==> config.mk <==
export PLATFORM = ihp-sg13g2
export DESIGN_NAME = product_accumulator
export DESIGN_NICKNAME = d
export VERILOG_FILES = /design/src/rtl/mult_pkg.sv /design/src/rtl/carry_lookahead_adder.sv /design/src/rtl/product_accumulator.sv
export SDC_FILE = /design/constraint.sdc
export NUM_CORES = 1
export LEC_CHECK = 0
export ABC_AREA = 1
export ABC_CLOCK_PERIOD_IN_PS = 10000
export BUFFER_PORTS_ARGS = -buffer_cell sg13g2_buf_2
export CORE_UTILIZATION = 45
export CTS_CLUSTER_SIZE = 6
export DETAILED_ROUTE_END_ITERATION = 6
export PLACE_DENSITY = 0.75
export SYNTH_ARGS = -nofsm -noshare
export SYNTH_HDL_FRONTEND = slang
export SYNTH_HIERARCHICAL = 1
export SYNTH_SLANG_ARGS = --single-unit
==> constraint.sdc <==
create_clock -name clk -period 10 [get_ports clk]
set_input_delay 0.5 -clock clk [delete_from_list [all_inputs] [get_ports clk]]
set_output_delay 0.5 -clock clk [all_outputs]
set_load 0.05 [all_outputs]
==> src/rtl/mult_pkg.sv <==
// Shared types for the multiply/accumulate datapath.
// Holds the accumulator FSM state encoding used by product_accumulator.
package mult_pkg;

  typedef enum logic [1:0] {
    IDLE  = 2'd0,
    ACCUM = 2'd1,
    DONE  = 2'd2
  } acc_state_t;

endpackage

==> src/rtl/carry_lookahead_adder.sv <==
// Block carry-lookahead adder: 4-bit groups with group generate/propagate,
// carries between groups resolved from the group terms rather than the sum bits.
module carry_lookahead_adder #(
  parameter int DATA_WID = 16
) (
  input  logic [DATA_WID-1:0] i_a,
  input  logic [DATA_WID-1:0] i_b,
  input  logic                carry_in,
  output logic [DATA_WID-1:0] o_sum,
  output logic                carry_out
);

  localparam int N_BLK = (DATA_WID + 3) / 4;

  logic [DATA_WID-1:0] w_g;
  logic [DATA_WID-1:0] w_p;
  logic [N_BLK-1:0]    w_grp_g;
  logic [N_BLK-1:0]    w_grp_p;
  logic [N_BLK-1:0]    w_blk_c;

  assign w_g = i_a & i_b;
  assign w_p = i_a ^ i_b;

  genvar gi;
  generate
    for (gi = 0; gi < N_BLK; gi++) begin : g_blk
      localparam int LO = gi * 4;
      localparam int HI = (gi * 4 + 3 < DATA_WID) ? gi * 4 + 3 : DATA_WID - 1;
      localparam int BW = HI - LO + 1;

      logic [BW-1:0] w_blk_sum;
      logic          w_gg;
      logic          w_gp;
      logic          w_c;

      // Group terms depend only on operands, so they stay out of the carry path.
      always_comb begin
        w_gg = 1'b0;
        w_gp = 1'b1;
        for (int j = 0; j < BW; j++) begin
          w_gg = w_g[LO+j] | (w_p[LO+j] & w_gg);
          w_gp = w_gp & w_p[LO+j];
        end
      end

      always_comb begin
        w_blk_sum = '0;
        w_c = w_blk_c[gi];
        for (int j = 0; j < BW; j++) begin
          w_blk_sum[j] = w_p[LO+j] ^ w_c;
          w_c = w_g[LO+j] | (w_p[LO+j] & w_c);
        end
      end

      assign w_grp_g[gi]  = w_gg;
      assign w_grp_p[gi]  = w_gp;
      assign o_sum[HI:LO] = w_blk_sum;
    end
  endgenerate

  always_comb begin
    carry_out = carry_in;
    w_blk_c = '0;
    for (int k = 0; k < N_BLK; k++) begin
      w_blk_c[k] = carry_out;
      carry_out = w_grp_g[k] | (w_grp_p[k] & carry_out);
    end
  end

endmodule

==> src/rtl/product_accumulator.sv <==
// Sums N_TERMS unsigned products into an ACC_WID accumulator with a sticky overflow flag.
// Define PRODUCT_ACC_SATURATE_EN to clamp at all-ones on overflow instead of wrapping.
module product_accumulator
  import mult_pkg::*;
#(
  parameter int PROD_WID = 64,
  parameter int ACC_WID  = 72,
  parameter int N_TERMS  = 8
) (
  input  logic                clk,
  input  logic                rst,
  input  logic                start,
  input  logic                in_valid,
  output logic                in_ready,
  input  logic [PROD_WID-1:0] product,
  output logic                out_valid,
  input  logic                out_ready,
  output logic [ACC_WID-1:0]  acc_out,
  output logic                overflow,
  output logic                busy
);

  localparam int CNT_WID = $clog2(N_TERMS + 1);
  localparam logic [CNT_WID-1:0] LAST_CNT = CNT_WID'(N_TERMS - 1);

  acc_state_t         r_state;
  acc_state_t         w_state_next;
  logic [ACC_WID-1:0] r_acc;
  logic [ACC_WID-1:0] w_addend;
  logic [ACC_WID-1:0] w_sum;
  logic [CNT_WID-1:0] r_cnt;
  logic               r_ovf;
  logic               w_carry;
  logic               w_start;
  logic               w_accept;
  logic               w_last;

  assign w_addend = ACC_WID'(product);
  assign w_start  = (r_state == IDLE) && start;
  assign w_accept = (r_state == ACCUM) && in_valid;
  assign w_last   = (r_cnt == LAST_CNT);

  carry_lookahead_adder #(
    .DATA_WID (ACC_WID)
  ) u_adder (
    .i_a       (r_acc),
    .i_b       (w_addend),
    .carry_in  (1'b0),
    .o_sum     (w_sum),
    .carry_out (w_carry)
  );

  always_ff @(posedge clk) begin
    if (rst) begin
      r_state <= IDLE;
    end else begin
      r_state <= w_state_next;
    end
  end

  always_comb begin
    w_state_next = r_state;
    case (r_state)
      IDLE:    if (start) w_state_next = ACCUM;
      ACCUM:   if (w_accept && w_last) w_state_next = DONE;
      DONE:    if (out_ready) w_state_next = IDLE;
      default: w_state_next = IDLE;
    endcase
  end

  always_comb begin
    in_ready  = (r_state == ACCUM);
    out_valid = (r_state == DONE);
    busy      = (r_state != IDLE);
  end

  always_ff @(posedge clk) begin
    if (rst) begin
      r_acc <= '0;
      r_cnt <= '0;
      r_ovf <= 1'b0;
    end else if (w_start) begin
      r_acc <= '0;
      r_cnt <= '0;
      r_ovf <= 1'b0;
    end else if (w_accept) begin
      r_cnt <= r_cnt + CNT_WID'(1);
      r_ovf <= r_ovf | w_carry;
`ifdef PRODUCT_ACC_SATURATE_EN
      // Once clamped, later terms must not pull the value off all-ones.
      r_acc <= (r_ovf | w_carry) ? '1 : w_sum;
`else
      r_acc <= w_sum;
`endif
    end
  end

  assign acc_out  = r_acc;
  assign overflow = r_ovf;

endmodule

==> impl_metrics.toml <==
[outcome]
outcome = "finished with violations"
failed_checks = "max-fanout violations"

[global_route]
grt_pass1_vias = 5703
grtUsagemetal4_pct = 0
antenna_found_initial = 0
use_metal2_pct = 18.61
track_usage_pct = 7.452
grt-ovfl-total = 0
metal3_usage_pct = 11.88
grt_max_degree = 17
grt_pass1_wl_mm = 32.85
grt.busiest_layer = "Metal2"

[cells_and_area]
fin_nets = 1199
antenna_cells = 0
syn_to_final_growth_pct = 23.01
final_common_cell = "buf_2"
drive_gt1_share_pct = 18.16
final_cell_mix = "buf_2, inv_1, nand2_1, o21ai_1"

[synthesis]
yosysWarnings = 4
synth_ff_type = "dfrbpq_1"
yosysUniqueCellTypes = 26
synthCells = 862
syn_area_sq_mm = 0.01117
syn_avg_cell_area_sq_um = 12.95
ys_seq_area_share_pct = 34.66
synth-seq-cells = 79

[timing]
fin_crit_sh_pct = 40.25
worstMarginPinSlew_ns = 0.2064
drv_fanout = 1
hold_viol = 0
period_needed_ns = 4.025
fin_setup_tns_ns = 0
drv_slew = 0
rsz0062_at_grt = "no"
whs_ns = 0.2991
setup_viol = 0
fmax_mhz = 248.5
slew_headroom_pct = 91.77
skew_ns = 0.003889

[route]
wl_metal3_mm = 8.593
drtIter0Drc = 230
wl_mm = 20.26
drc_errors = 0
first_pass_iters = 4
ant_nets = 0
wl_metal4_um = 263
wl_metal2_mm = 11.40
vias_per_cell = 5.006
vias = 5652
wl_per_cell_um = 17.94

[placement]
numPortBuffers = 144
hpwl_mm = 16.95
gp_congestion = 0.5019

[floorplan]
ios = 145
die_h_um = 192.5
row_count = 41
start_util_pct = 45.90
dieArea_sq_mm = 0.03706
die_w_um = 192.5
fp.coreArea_sq_mm = 0.02433
n_tap_cell = 0

[worst_setup_path]
cpPeakStageDelay_ns = 0.15
worst_ep_required_time_ns = 10.18
path_common_cell = "nand2_2"
critPathSlowestCell = "xor2_1"
critPathMaxFanout = 3
path_buf_inv = 2
path_class = "in2reg"
endpoint_kind = "register"
path_delay_family = "simple AND/OR/NAND/NOR gates"
setup.worst_path.start_class = "primary input"
arrival_ns = 4.20

[clock_network]
path_clk_slew_ns = 0.03
clkLatencyLatePin_ns = 0.30
cts_buffers = 17
clock-root-buffer = "buf_8"
cts_tree = "built"
cts_resized = 0
htreeDepth = 4
clockBufferDepth = 2
cts.sinks = 79
holdBufCountCts = 0
postCtsSetupBuffers = 0

[power_and_ir_drop]
vdd_drop_max_mv = 0.8202
p_leak_uw = 0.7252
p_per_area_mw_per_mm2 = 67.67

[min_path]
holdCritPathClass = "reg2reg"

[job]
maxCapViolCount = 0
## synth_stat cells, types with 19 or more instances
cell	count	area, sq um
a21oi_1	75	680.4
nor2_1	58	420.9
xnor2_1	61	885.4
o21ai_1	104	943.5
nand2_1	127	921.7
xor2_1	55	798.3
nand3_1	40	362.9
nand2_2	37	402.8
inv_1	134	729.4
nor3_1	19	172.4
dfrbpq_1	79	3870
a21o_1	22	279.4
## flip-flops by register name, indices dropped and copies added, names as in the netlist
register / flops
overflow: 1
r_state: 2
r_cnt: 4
acc_out: 72
## area by class of cell
class | count | area [sq um]
fillers | 1454 | 10590
multi-input cells | 621 | 6095
flip-flops and latches | 79 | 3870
repair buffers | 177 | 1546
inverters | 136 | 758.4
clock buffers | 17 | 749.3
tie cells | 98 | 711.2
clock inverters | 1 | 5.443
## power by group
part           internal, uW  switching [uW]
clock network           240             104
registers               443            8.92
logic                  49.4            83.5
## through the flow
stage               cells  power, uW  worst slack (ns)  utilization [%]  instance area, sq um
global route         1129      966.1             5.436            56.46                 13740
global placement     1111      586.3             5.704            53.36                 12980
finish               1129      929.4             5.975            56.46                 13740
CTS                  1129      938.3             5.939            56.46                 13740
floorplan             958      557.2             6.135                -                 11860
detailed placement   1111      588.8             5.628            53.36                 12980
## kinds of logic after synthesis
| logic type | after synthesis | synth area share, % |
|---|---|---|
| and+or+nand+nor | 303 | 22.33 |
| AOI/OAI and AO/OA | 202 | 17.18 |
| buffers and inverters | 160 | 10.63 |
| xor gates and xnor gates | 116 | 15.08 |
| DFF | 79 | 34.66 |
| other | 2 | 0.1300 |
## path summary, 6_finish.rpt
| path | slack (ns) | depth (start not counted) | startpoint | end |
|---|---|---|---|---|
| max | 5.98 | 56 | product[1] | acc_out[71] |
| min | 0.30 | 2 | overflow | overflow |
| max reg2reg | 5.99 | 55 | acc_out[1] | acc_out[71] |
| min reg2reg | 0.30 | 2 | overflow | overflow |
## tightest hold or removal path: cells and delay by family (launching register included)
kind	cells	cell delay (ns)
AO/OA/AOI/OAI	1	0.05
flip-flops	1	0.18
AND/OR/NAND/NOR	1	0.03
## metal layers
layer | vias up | share of wire [%]
Metal1 | 3230 | -
Metal4 | 0 | 1.3
Metal3 | 52 | 42
Metal2 | 2370 | 56
Metal5 | - | 0
Note: power is estimated with default switching activity, not from simulation.
